$ cat src/rtl/hdlc_pkg.sv
// Shared constants and FSM encoding for the HDLC receive buffer
// read-out path (512x8 RAM, length words at the top two addresses).
package hdlc_pkg;

  localparam int RAM_AW = 9;
  localparam int RAM_DW = 8;

  localparam logic [RAM_AW-1:0] ADDR_LEN_LO_DEF = 9'd510;
  localparam logic [RAM_AW-1:0] ADDR_LEN_HI_DEF = 9'd511;
  localparam logic [RAM_AW-1:0] MAX_LEN_DEF     = 9'd510;
  localparam logic [RAM_AW-1:0] CRC_BYTES_DEF   = 9'd2;

  typedef enum logic [2:0] {
    ST_IDLE  = 3'd0,
    ST_LEN0  = 3'd1,
    ST_LEN1  = 3'd2,
    ST_CHECK = 3'd3,
    ST_RD    = 3'd4,
    ST_RDW   = 3'd5,
    ST_OUT   = 3'd6,
    ST_DONE  = 3'd7
  } rd_state_e;

endpackage

$ cat src/rtl/hdlc_sync_edge.sv
// Two-flop synchronizer plus registered rising-edge pulse for a slow
// strobe crossing into the local clock domain.
module hdlc_sync_edge (
  input  logic clk_i,
  input  logic rst_i,
  input  logic async_i,
  output logic rise_o
);

  logic [2:0] sync_q;
  logic       rise_q;

  always_ff @(posedge clk_i) begin
    if (rst_i) begin
      sync_q <= '0;
      rise_q <= 1'b0;
    end else begin
      sync_q <= {sync_q[1:0], async_i};
      rise_q <= sync_q[1] & ~sync_q[2];
    end
  end

  assign rise_o = rise_q;

endmodule

$ cat src/rtl/hdlc_rx_rdctl.sv
// HDLC receive buffer read-out: length fetch, validation, byte streaming.
// Define HDLC_RXC_CRC_STRIP_EN to drop the trailing FCS bytes.
module hdlc_rx_rdctl
  import hdlc_pkg::*;
#(
  parameter logic [RAM_AW-1:0] ADDR_LEN_LO = ADDR_LEN_LO_DEF,
  parameter logic [RAM_AW-1:0] ADDR_LEN_HI = ADDR_LEN_HI_DEF,
  parameter logic [RAM_AW-1:0] MAX_LEN     = MAX_LEN_DEF,
  parameter logic [RAM_AW-1:0] CRC_BYTES   = CRC_BYTES_DEF
) (
  input  logic              clk_100m,
  input  logic              rst,
  input  logic              rx_irq,
  output logic              ram_rd_en,
  output logic [RAM_AW-1:0] ram_rd_addr,
  input  logic [RAM_DW-1:0] ram_rd_data,
  output logic [RAM_DW-1:0] m_data,
  output logic              m_valid,
  output logic              m_last,
  input  logic              m_ready,
  output logic [RAM_AW-1:0] frame_len,
  output logic              frame_done,
  output logic              frame_err,
  output logic              irq_overrun,
  output logic              busy
);

  rd_state_e         state_q, state_d;
  logic [RAM_DW-1:0] len_lo_q, len_lo_d;
  logic [RAM_AW-1:0] addr_q, addr_d;
  logic [RAM_AW-1:0] flen_q, flen_d;
  logic [RAM_DW-1:0] mdat_q, mdat_d;
  logic              mval_q, mval_d;
  logic              mlast_q, mlast_d;

  logic              irq_rise;
  logic              rd_en;
  logic [RAM_AW-1:0] rd_addr;
  logic              err_p;
  logic              done_p;
  logic [RAM_AW-1:0] len_full;
  logic [RAM_AW-1:0] out_len;
  logic              len_bad;

  hdlc_sync_edge u_sync (
    .clk_i   (clk_100m),
    .rst_i   (rst),
    .async_i (rx_irq),
    .rise_o  (irq_rise)
  );

  // Length high word arrives in CHECK, so it is used straight off the bus.
  assign len_full = {ram_rd_data[0], len_lo_q};

`ifdef HDLC_RXC_CRC_STRIP_EN
  assign out_len = len_full - CRC_BYTES;
  assign len_bad = (len_full <= CRC_BYTES) || (len_full > MAX_LEN);
`else
  assign out_len = len_full;
  assign len_bad = (len_full == '0) || (len_full > MAX_LEN);
`endif

  always_ff @(posedge clk_100m) begin
    if (rst) begin
      state_q  <= ST_IDLE;
      len_lo_q <= '0;
      addr_q   <= '0;
      flen_q   <= '0;
      mdat_q   <= '0;
      mval_q   <= 1'b0;
      mlast_q  <= 1'b0;
    end else begin
      state_q  <= state_d;
      len_lo_q <= len_lo_d;
      addr_q   <= addr_d;
      flen_q   <= flen_d;
      mdat_q   <= mdat_d;
      mval_q   <= mval_d;
      mlast_q  <= mlast_d;
    end
  end

  always_comb begin
    state_d  = state_q;
    len_lo_d = len_lo_q;
    addr_d   = addr_q;
    flen_d   = flen_q;
    mdat_d   = mdat_q;
    mval_d   = mval_q;
    mlast_d  = mlast_q;
    rd_en    = 1'b0;
    rd_addr  = addr_q;
    err_p    = 1'b0;
    done_p   = 1'b0;
    unique case (state_q)
      ST_IDLE: begin
        if (irq_rise) state_d = ST_LEN0;
      end
      ST_LEN0: begin
        rd_en   = 1'b1;
        rd_addr = ADDR_LEN_LO;
        state_d = ST_LEN1;
      end
      ST_LEN1: begin
        rd_en    = 1'b1;
        rd_addr  = ADDR_LEN_HI;
        len_lo_d = ram_rd_data;
        state_d  = ST_CHECK;
      end
      ST_CHECK: begin
        if (len_bad) begin
          err_p   = 1'b1;
          state_d = ST_IDLE;
        end else begin
          flen_d  = out_len;
          addr_d  = '0;
          state_d = ST_RD;
        end
      end
      ST_RD: begin
        rd_en   = 1'b1;
        state_d = ST_RDW;
      end
      ST_RDW: begin
        mdat_d  = ram_rd_data;
        mval_d  = 1'b1;
        mlast_d = (addr_q == flen_q - 9'd1);
        state_d = ST_OUT;
      end
      ST_OUT: begin
        if (m_ready) begin
          mval_d  = 1'b0;
          mlast_d = 1'b0;
          if (mlast_q) begin
            state_d = ST_DONE;
          end else begin
            addr_d  = addr_q + 9'd1;
            state_d = ST_RD;
          end
        end
      end
      ST_DONE: begin
        done_p  = 1'b1;
        state_d = ST_IDLE;
      end
      default: state_d = ST_IDLE;
    endcase
  end

  assign ram_rd_en   = rd_en;
  assign ram_rd_addr = rd_addr;
  assign m_data      = mdat_q;
  assign m_valid     = mval_q;
  assign m_last      = mlast_q;
  assign frame_len   = flen_q;
  assign frame_done  = done_p;
  assign frame_err   = err_p;
  assign irq_overrun = irq_rise && (state_q != ST_IDLE);
  assign busy        = (state_q != ST_IDLE);

endmodule

$ cat config.mk
export PLATFORM = ihp-sg13g2
export DESIGN_NAME = hdlc_rx_rdctl
export DESIGN_NICKNAME = d
export VERILOG_FILES = /design/src/rtl/hdlc_pkg.sv /design/src/rtl/hdlc_sync_edge.sv /design/src/rtl/hdlc_rx_rdctl.sv
export SDC_FILE = /design/constraint.sdc
export NUM_CORES = 1
export LEC_CHECK = 0
export BUFFER_PORTS_ARGS = -buffer_cell sg13g2_buf_2
export CAP_MARGIN = 20
export CORE_UTILIZATION = 40
export CTS_BUF_LIST = sg13g2_buf_4 sg13g2_buf_8 sg13g2_buf_16
export DETAILED_ROUTE_END_ITERATION = 10
export GPL_ROUTABILITY_DRIVEN = 0
export SLEW_MARGIN = 20
export SYNTH_ARGS = -nofsm -noshare
export SYNTH_HDL_FRONTEND = slang
export SYNTH_HIERARCHICAL = 1
export SYNTH_SLANG_ARGS = --single-unit
$ cat constraint.sdc
create_clock -name clk_100m -period 1.55 [get_ports clk_100m]
set_input_delay 0.31 -clock clk_100m [delete_from_list [all_inputs] [get_ports clk_100m]]
set_output_delay 0.31 -clock clk_100m [all_outputs]
set_load 0.01 [all_outputs]
Word level (Yosys, flattened, before mapping). Cells that the tools add are included.

Output and inout port bits: 33. Logic and storage cells: 56. Bits of input ports: 12. Register bits after elaboration: 43.

Bitwise logic cells: 3. Reductions and logical operators: 12. Multiplexer cells: 17. Add/sub/neg operators: 2. Magnitude comparators: 1. Eq/ne operators: 12.

Operators by type and width (number): 9-bit one-hot mux with 2 select lines (2); 9-bit 2-to-1 mux (3); 3-bit one-hot mux with 8 select lines (1); 3-bit == test, second input constant (4); 9-bit by 1-bit adder with 9-bit output, second input constant (1); 9-bit == test (1); 9-bit greater-than comparator, second input constant (1); 9-bit logical NOT (1); 3-bit 2-to-1 mux (3); 9-bit by 1-bit subtractor with 9-bit output, second input constant (1); 3-bit by 2-bit == test with 1-bit output, second input constant (2); 2-bit != test, second input constant (3); 2-bit AND reduction (3); 1-bit 2-to-1 mux (5); 1-bit one-hot mux with 2 select lines (2); 4-bit AND reduction (1); 2-bit nonzero test (2); 3-bit by 1-bit == test with 1-bit output, second input constant (1); 3-bit logical NOT (1); 3-bit nonzero test (1); 3-bit OR reduction (1); 2-bit 2-to-1 mux (1); 2-bit by 1-bit != test with 1-bit output, second input constant (1); 1-bit NOT (2); other kinds (3) (3).

Longest topological paths before layout. Gate-level depths: netlist of the first run.

Depth after elaboration: 4. Depth in mapped cells: 6. Mapped depth without buffers: 5.

Hierarchy. The synthesis of the first run kept the hierarchy.

Modules (own cells, without submodules): hdlc_rx_rdctl (sequential area each 1910.6 µm², cells an instance 250, instances 1, area an instance 4073.3 µm²); hdlc_sync_edge (sequential area each 196.0 µm², cells an instance 9, instances 1, area an instance 243.1 µm²).

Worst setup path after synthesis of the first run. No wires, ideal clock.

Path kind: input port to output port. From: in ram_rd_data[0]. To: out frame_err. Buffers on the path: 1. Arrival time: 0.873 ns. Stages on the path: 4. Path slack: 0.367 ns. Data required time: 1.240 ns. Cell sequence: and3_1 -> nand4_1 -> a21oi_2 -> buf_8.

Longest elaborated chain between the ends: 4. Elaborated cells on any way between the ends: 5. Classes of those cells: 1 x order compare; 2 x mux; 2 x reduce/logical.

Ends and longest elaborated chain: from (decl) (line hdlc_rx_rdctl.sv:16) `input logic [RAM_DW-1:0] ram_rd_data,`; 9-bit greater-than comparator / 9-bit logical NOT (equally long branches) (line hdlc_rx_rdctl.sv:60) `assign len_bad = (len_full == '0) || (len_full > MAX_LEN);`; 1-bit logical OR * (line hdlc_rx_rdctl.sv:60); 1-bit 2-to-1 mux * (line hdlc_rx_rdctl.sv:111) `if (len_bad) begin`; 1-bit 2-to-1 mux * (line hdlc_rx_rdctl.sv:95) `unique case (state_q)`; to (decl) (line hdlc_rx_rdctl.sv:23) `output logic frame_err,`.

Every way passes the cells marked *; elsewhere a longest branch is shown, timed or not.

Worst setup path after layout of the first run.
From: reg len_lo_q[1]. To: out frame_err.

Longest elaborated chain between the ends: 4. Elaborated cells on any way between the ends: 5. Classes of those cells: 1 x order compare; 2 x mux; 2 x reduce/logical.

Ends and longest elaborated chain: from (decl) (line hdlc_rx_rdctl.sv:29) `logic [RAM_DW-1:0] len_lo_q, len_lo_d;`; from (signal assigned) (line hdlc_rx_rdctl.sv:74) `len_lo_q <= len_lo_d;`; 9-bit greater-than comparator / 9-bit logical NOT (equally long branches) (line hdlc_rx_rdctl.sv:60); 1-bit logical OR * (line hdlc_rx_rdctl.sv:60); 1-bit 2-to-1 mux * (line hdlc_rx_rdctl.sv:111); 1-bit 2-to-1 mux * (line hdlc_rx_rdctl.sv:95).

Marked as above.

==> results.toml, run 1 <==
[placed_design]
hpwlAfterDp_um = 6272
io_buffers = 44

[critical_path]
crit_type = "flop to output pin"
cp_max_fo = 6
critical-path-top-delay-family = "simple AND/OR/NAND/NOR gates"
crit_required_ns = 1.24
crit_chain = "nor4_1 -> nand3_1 -> a21oi_2 -> buf_2"
slowest_stage = "dfrbpq_1"
r2r_slack_ns = 0.21
cp-end-kind = "output pin"
crit_path_max_incr_delay_ns = 0.21
arrival_ns = 1.10
cp-start-kind = "flop"
worst-path-buf-inv = 1

[power_and_ir_drop]
pwr-share-comb_pct = 5.1
internal-power_mw = 1.776
swShare_pct = 15.59
switchingPower_mw = 0.3280
p_leak_nw = 351.1
p_per_area_nw_per_um2 = 404.9
seqPwrFrac_pct = 72.1
power.total_mw = 2.105
p_clk_share_pct = 22.8
vdd.ir_drop.worst_v = 0.004552

[route]
dr.pass1.iters = 4
via_per_inst = 5.331
first_iter_violations = 142
wl_per_cell_um = 21.69
routed_wl_um = 8004
drc_errors = 0
ant_nets = 0
via_count = 1967

[timing]
fin_crit_sh_pct = 90.99
fin_skew_ns = 0.004578
fin_crit_ns = 1.410
rsz0062_at_grt = "no"
clock.fmax_ghz = 0.7090
drv_fanout = 0
fin_setup_tns_ns = 0
timing.slew.headroom_pct = 86.96
tightest_slew_ns = 0.3269
setup_violations = 0
drv_slew = 0
hold_violations = 0

[clock_network]
htreeDepth = 3
cts_tree = "done"
clock-sinks = 43
clk_pin_slew_ns = 0.05
clockBufferDepth = 2
cts_buffers = 9
cts_root_buffer = "buf_4"
cts_hold_buf = 0
clk_latency_ns = 0.23

[outcome]
status = "complete, no violations"

[floorplan]
core.rowCount = 27
die-height_um = 138.9
die-area_sq_um = 19290
num_tap_cells = 0
initial_core_util_pct = 40.98
die_w_um = 138.9
num_io_pins = 45
core_sq_um = 10530

[finish]
diodes = 0
areaGrowthSynthToFinish_pct = 20.43
drive_gt1_share_pct = 18.70
num-nets-final = 378

[global_routing]
grt_pass1_vias = 2068
antenna_found_initial = 0
grt_pass1_wl_um = 12770
grt-ovfl-total = 0
grt_max_degree = 9
track_usage_pct = 5.817

[flow_run]
drv_cap = 0

[logic_synthesis]
synth_seq_cells = 43
syn_area_sq_um = 4316
yosysWarningCount = 4
avgSynthCellArea_sq_um = 16.67
synth_flop_cell = "dfrbpq_1"
synth_cells = 259
synth_cell_types = 34
ys_seq_area_share_pct = 48.80

[hold_path]
hold_path_class = "input port to flop"
[area by class of cell]
cell class / count / area, sq um
fillers: 635 / 5334
flip-flops and latches: 43 / 2107
multi-input cells: 200 / 2039
tie cells: 43 / 312.1
inverters: 1 / 5.443
clock inverters: 5 / 27.22
clock buffers: 9 / 130.6
repair buffers: 68 / 577.0
[state kept, by name, indices dropped and copies added (netlist names)]
signal	flops
len_lo_q	8
m_last	1
state_q	3
u_sync/sync_q	3
m_data	8
u_sync/rise_o	1
m_valid	1
addr_q	9
frame_len	9
[power groups by stage]
| stage | Sequential [mW] | Combinational [mW] | Clock (mW) |
|---|---|---|---|
| global placement | 1.54 | 0.105 | 0 |
| detailed placement | 1.54 | 0.107 | 0 |
| finish | 1.52 | 0.108 | 0.480 |
| CTS | 1.52 | 0.107 | 0.503 |
| floorplan | 1.53 | 0.0647 | 0 |
| global route | 1.52 | 0.121 | 0.550 |
[routing by layer]
layer / global-route usage [%] / up-vias / wire length [um]
Metal4: 0 / 0 / 66
Metal5: 0 / - / 0
Metal2: 14.71 / 845 / 4271
Metal1: - / 1104 / -
Metal3: 9.225 / 18 / 3666
[cell usage after synthesis, types with 5 or more instances]
library cell	instances	share of area [%]
and3_1	5	1.5
and2_1	5	1.1
buf_1	7	1.2
nor2_1	7	1.2
nor2b_1	16	3.4
nand4_1	6	1.5
nand2b_1	13	2.7
a21oi_1	32	6.7
or2_1	10	2.1
nand3_1	10	2.1
or3_2	8	2.7
mux2_1	13	5.5
o21ai_1	12	2.5
nand2_1	36	6.1
nor4_1	5	1.3
dfrbpq_1	43	49
[path summary, 6_finish.rpt]
path | start | endpoint | cells past startpoint
max reg2reg | frame_len[2] | m_last | 5
min reg2reg | u_sync/sync_q[2] | u_sync/rise_o | 1
max | len_lo_q[1] | frame_err | 4
min | rx_irq | u_sync/sync_q[0] | 2
[repair_timing]
item / 4_1_cts / 5_1_grt
setup endpoints to repair: 0 / 8
endpoints found under the hold margin: 0 / 0
resized for setup: 0 / 1
setup buffers: 0 / 3
[kinds of logic (layout without fill, tap and decap cells)]
kind of cell | Yosys count | after routing | synth area share, %
buf+inv | 14 | 83 | 3.741
compound gates | 46 | 46 | 9.878
xor+xnor | 6 | 6 | 2.018
other cells | 2 | 43 | 0.3363
flops | 43 | 43 | 48.80
mux | 14 | 14 | 5.927
simple gates | 134 | 134 | 29.30
[layout by cell type, fill, tap and decap left out, drive strengths merged]
master	synthesis	layout
a21o	1	1
a21oi	33	33
and2	5	5
and3	5	5
and4	3	3
buf	12	77
dfrbpq	43	43
inv	1	6
mux2	14	14
nand2	37	37
nand2b	14	14
nand3	10	10
nand3b	1	1
nand4	6	6
nor2	7	7
nor2b	17	17
nor3	3	3
nor4	5	5
o21ai	12	12
or2	10	10
or3	9	9
or4	2	2
tiehi	2	43
xnor2	3	3
xor2	3	3
[worst register-to-register path, stage delays in order, from the launching register on]
cell,delay (ns)
dfrbpq_1,0.22
or4_1,0.25
nor4_1,0.17
mux2_1,0.21
nor4_1,0.25
or2_1,0.13
[through the flow]
step                      cells  hold slack, ns  area (sq um)  worst slack (ns)  util (%)
after floorplan             300          0.2144          4614            0.3670         -
after global placement      352          0.2192          5013            0.1711     47.60
after detailed placement    352          0.2212          5013            0.1371     47.60
after CTS                   366          0.2141          5171           0.05837     49.10
after global routing        369          0.2108          5198           0.01561     49.35
final                       369          0.2311          5198            0.1396     49.35
(Power assumes the default switching activity.)
==> run 2: changes to the inputs <==
--- a/config.mk
+++ b/config.mk
@@ -5,6 +5,7 @@
 export SDC_FILE = /design/constraint.sdc
 export NUM_CORES = 1
 export LEC_CHECK = 0
+export ABC_AREA = 1
 export BUFFER_PORTS_ARGS = -buffer_cell sg13g2_buf_2
 export CAP_MARGIN = 20
 export CORE_UTILIZATION = 40
==> run 2 against run 1 <==
Effect of this change: synthesized area down 4.6%; global-route usage up 0.24 points; final area down 3.2%; sequential share of layout area up 1.3 points; non-clock buffer count down 10; first-iteration DRC count down 17%; worst setup slack better by 0.029 ns; combinational power down 32%; largest power group unchanged; critical path depth up 1; routed wire length down 3.0%; die area down 3.5%; worst hold slack worse by 0.0030 ns.
==> results.toml, run 2 <==
[route]
via_per_inst = 5.095
ant_nets = 0
drc_errors = 0
dr.pass1.iters = 4
routed_wl_um = 7760
wl_per_cell_um = 19.85
via_count = 1992
first_iter_violations = 118

[critical_path]
r2r_slack_ns = 0.20
slowest_stage = "dfrbpq_1"
cp-start-kind = "flop"
crit_chain = "nand2_1 -> nand3_1 -> buf_1 -> nand2_1 -> buf_2"
arrival_ns = 1.07
crit_type = "flop to output pin"
cp-end-kind = "output pin"
crit_path_max_incr_delay_ns = 0.23
cp_max_fo = 8
r2r_cells = 10
timing.critical_path.mode_cell = "nand2_1"
crit_required_ns = 1.24

[timing]
hold_violations = 0
drv_slew = 0
rsz0062_at_grt = "no"
clock.fmax_ghz = 0.7237
fin_crit_sh_pct = 89.15
fin_crit_ns = 1.382
tightest_slew_ns = 0.3073
fin_setup_tns_ns = 0
fin_skew_ns = 0.004860
drv_fanout = 0
setup_violations = 0
timing.slew.headroom_pct = 87.75

[clock_network]
clockBufferDepth = 2
cts_buffers = 9
cts_hold_buf = 0
clk_latency_ns = 0.23
cts_root_buffer = "buf_4"
htreeDepth = 3
clock-sinks = 43
cts_tree = "done"
clk_pin_slew_ns = 0.05

[hold_path]
hold_path_class = "input port to flop"
hold_depth = 2

[global_routing]
top_usage_layer = "Metal2"
antenna_found_initial = 0
grt_use_metal4_pct = 0.1267
grt_max_degree = 9
grt_pass1_vias = 2068
grt-ovfl-total = 0
track_usage_pct = 6.054
metal2_usage_pct = 14.98
grt_use_metal3_pct = 9.713
grt_pass1_wl_um = 12240

[finish]
final_cells = 391
areaGrowthSynthToFinish_pct = 22.26
fillCellCount = 615
drive_gt1_share_pct = 17.90
utilization_pct = 50.81
num-nets-final = 400
diodes = 0
layout_common_cells = "47 x nand2_1, 47 x buf_2, 43 x inv_1, 43 x dfrbpq_1, 43 x tiehi"

[logic_synthesis]
synth.most_common_cell = "nand2_1"
syn_area_sq_um = 4117
avgSynthCellArea_sq_um = 14.39
synth_flop_cell = "dfrbpq_1"
synth_comb_area_leader = "simple AND/OR/NAND/NOR gates"
synth_area_leaders = "dfrbpq_1 51%, nand2_1 8.3%, a21oi_1 8.2%"
ys_seq_area_share_pct = 51.17
synth_top_area_cell = "dfrbpq_1"
synth_cell_types = 24
synth_cells = 286
yosys.area_share.simple_pct = 22.52
synth-xor-area-share_pct = 2.115
synth_compound_area_share_pct = 16.31
synth_seq_cells = 43
synth_mux_area_share_pct = 0
yosys-top-cells-count = "47 x nand2_1, 43 x dfrbpq_1, 38 x inv_1, 37 x a21oi_1, 37 x o21ai_1"
synth_top_area_share_pct = 51.17
yosysWarningCount = 4

[power_and_ir_drop]
vdd.ir_drop.worst_v = 0.002667
p_per_area_nw_per_um2 = 408.2
p_leak_nw = 317.9

[floorplan]
die-area_sq_um = 18620
core_sq_um = 9907
die-height_um = 136.5
num_tap_cells = 0
die_w_um = 136.5
initial_core_util_pct = 41.56
num_io_pins = 45
core.rowCount = 26

[outcome]
status = "complete, no violations"

[placed_design]
dp_cells = 377
io_buffers = 44
hpwlAfterDp_um = 6246

[flow_run]
drv_cap = 0
## run 2: worst paths after layout
path,from,end
setup reg to reg,frame_len[1],m_last
hold / removal,rx_irq,u_sync/sync_q[0]
hold reg to reg,u_sync/sync_q[2],u_sync/rise_o
setup / recovery,state_q[1],ram_rd_addr[4]
## run 2: worst max-delay path: cells and delay by family (launching register included)
| family | cells | cell delay [ns] |
|---|---|---|
| AND/OR/NAND/NOR | 3 | 0.32 |
| flip-flops | 1 | 0.23 |
| buffers and inverters | 2 | 0.28 |
## run 2: timing repair
| action | 4_1_cts | 5_1_grt |
|---|---|---|
| gates resized for setup | 0 | 2 |
| setup buffers | 0 | 0 |
| setup endpoints to repair | 0 | 1 |
## run 2: logic make-up (layout without fill, tap and decap cells)
| kind of cell | count (synthesis) | count (layout) |
|---|---|---|
| AND/OR/NAND/NOR | 111 | 111 |
| AO/OA/AOI/OAI | 74 | 74 |
| buffers and inverters | 50 | 114 |
| flip-flops | 43 | 43 |
| XOR/XNOR | 6 | 6 |
| other | 2 | 43 |
## run 2: power breakdown
group          switching, mW  internal [mW]  total (mW)
combinational         0.0482         0.0255      0.0737
clock                  0.253          0.223       0.476
sequential           0.00216           1.50        1.50
## run 2: routing by layer
metal / wire length, um / up-vias
Metal5: 0 / -
Metal4: 147 / 0
Metal2: 4177 / 835
Metal3: 3435 / 32
Metal1: - / 1125
## run 2: through the flow
stage / setup slack (ns) / hold WS [ns] / power [mW] / instance area, sq um
6_report: 0.1682 / 0.2281 / 2.055 / 5033
5_1_grt: 0.01352 / 0.2036 / 2.131 / 5033
4_1_cts: 0.09129 / 0.2191 / 2.072 / 5011
3_5_place_dp: 0.1472 / 0.2363 / 1.597 / 4854
3_3_place_gp: 0.1998 / 0.2351 / 1.596 / 4854
2_1_floorplan: 0.3618 / 0.2303 / 1.565 / 4414
## run 2: cell type report
cell class	instances	area, sq um	share of cell area, %
flip-flops and latches	43	2107	41.85
multi-input cells	191	1707	33.92
repair buffers	58	506.2	10.06
tie cells	43	312.1	6.200
clock inverters	5	27.22	0.5407
inverters	42	243.1	4.831
clock buffers	9	130.6	2.596
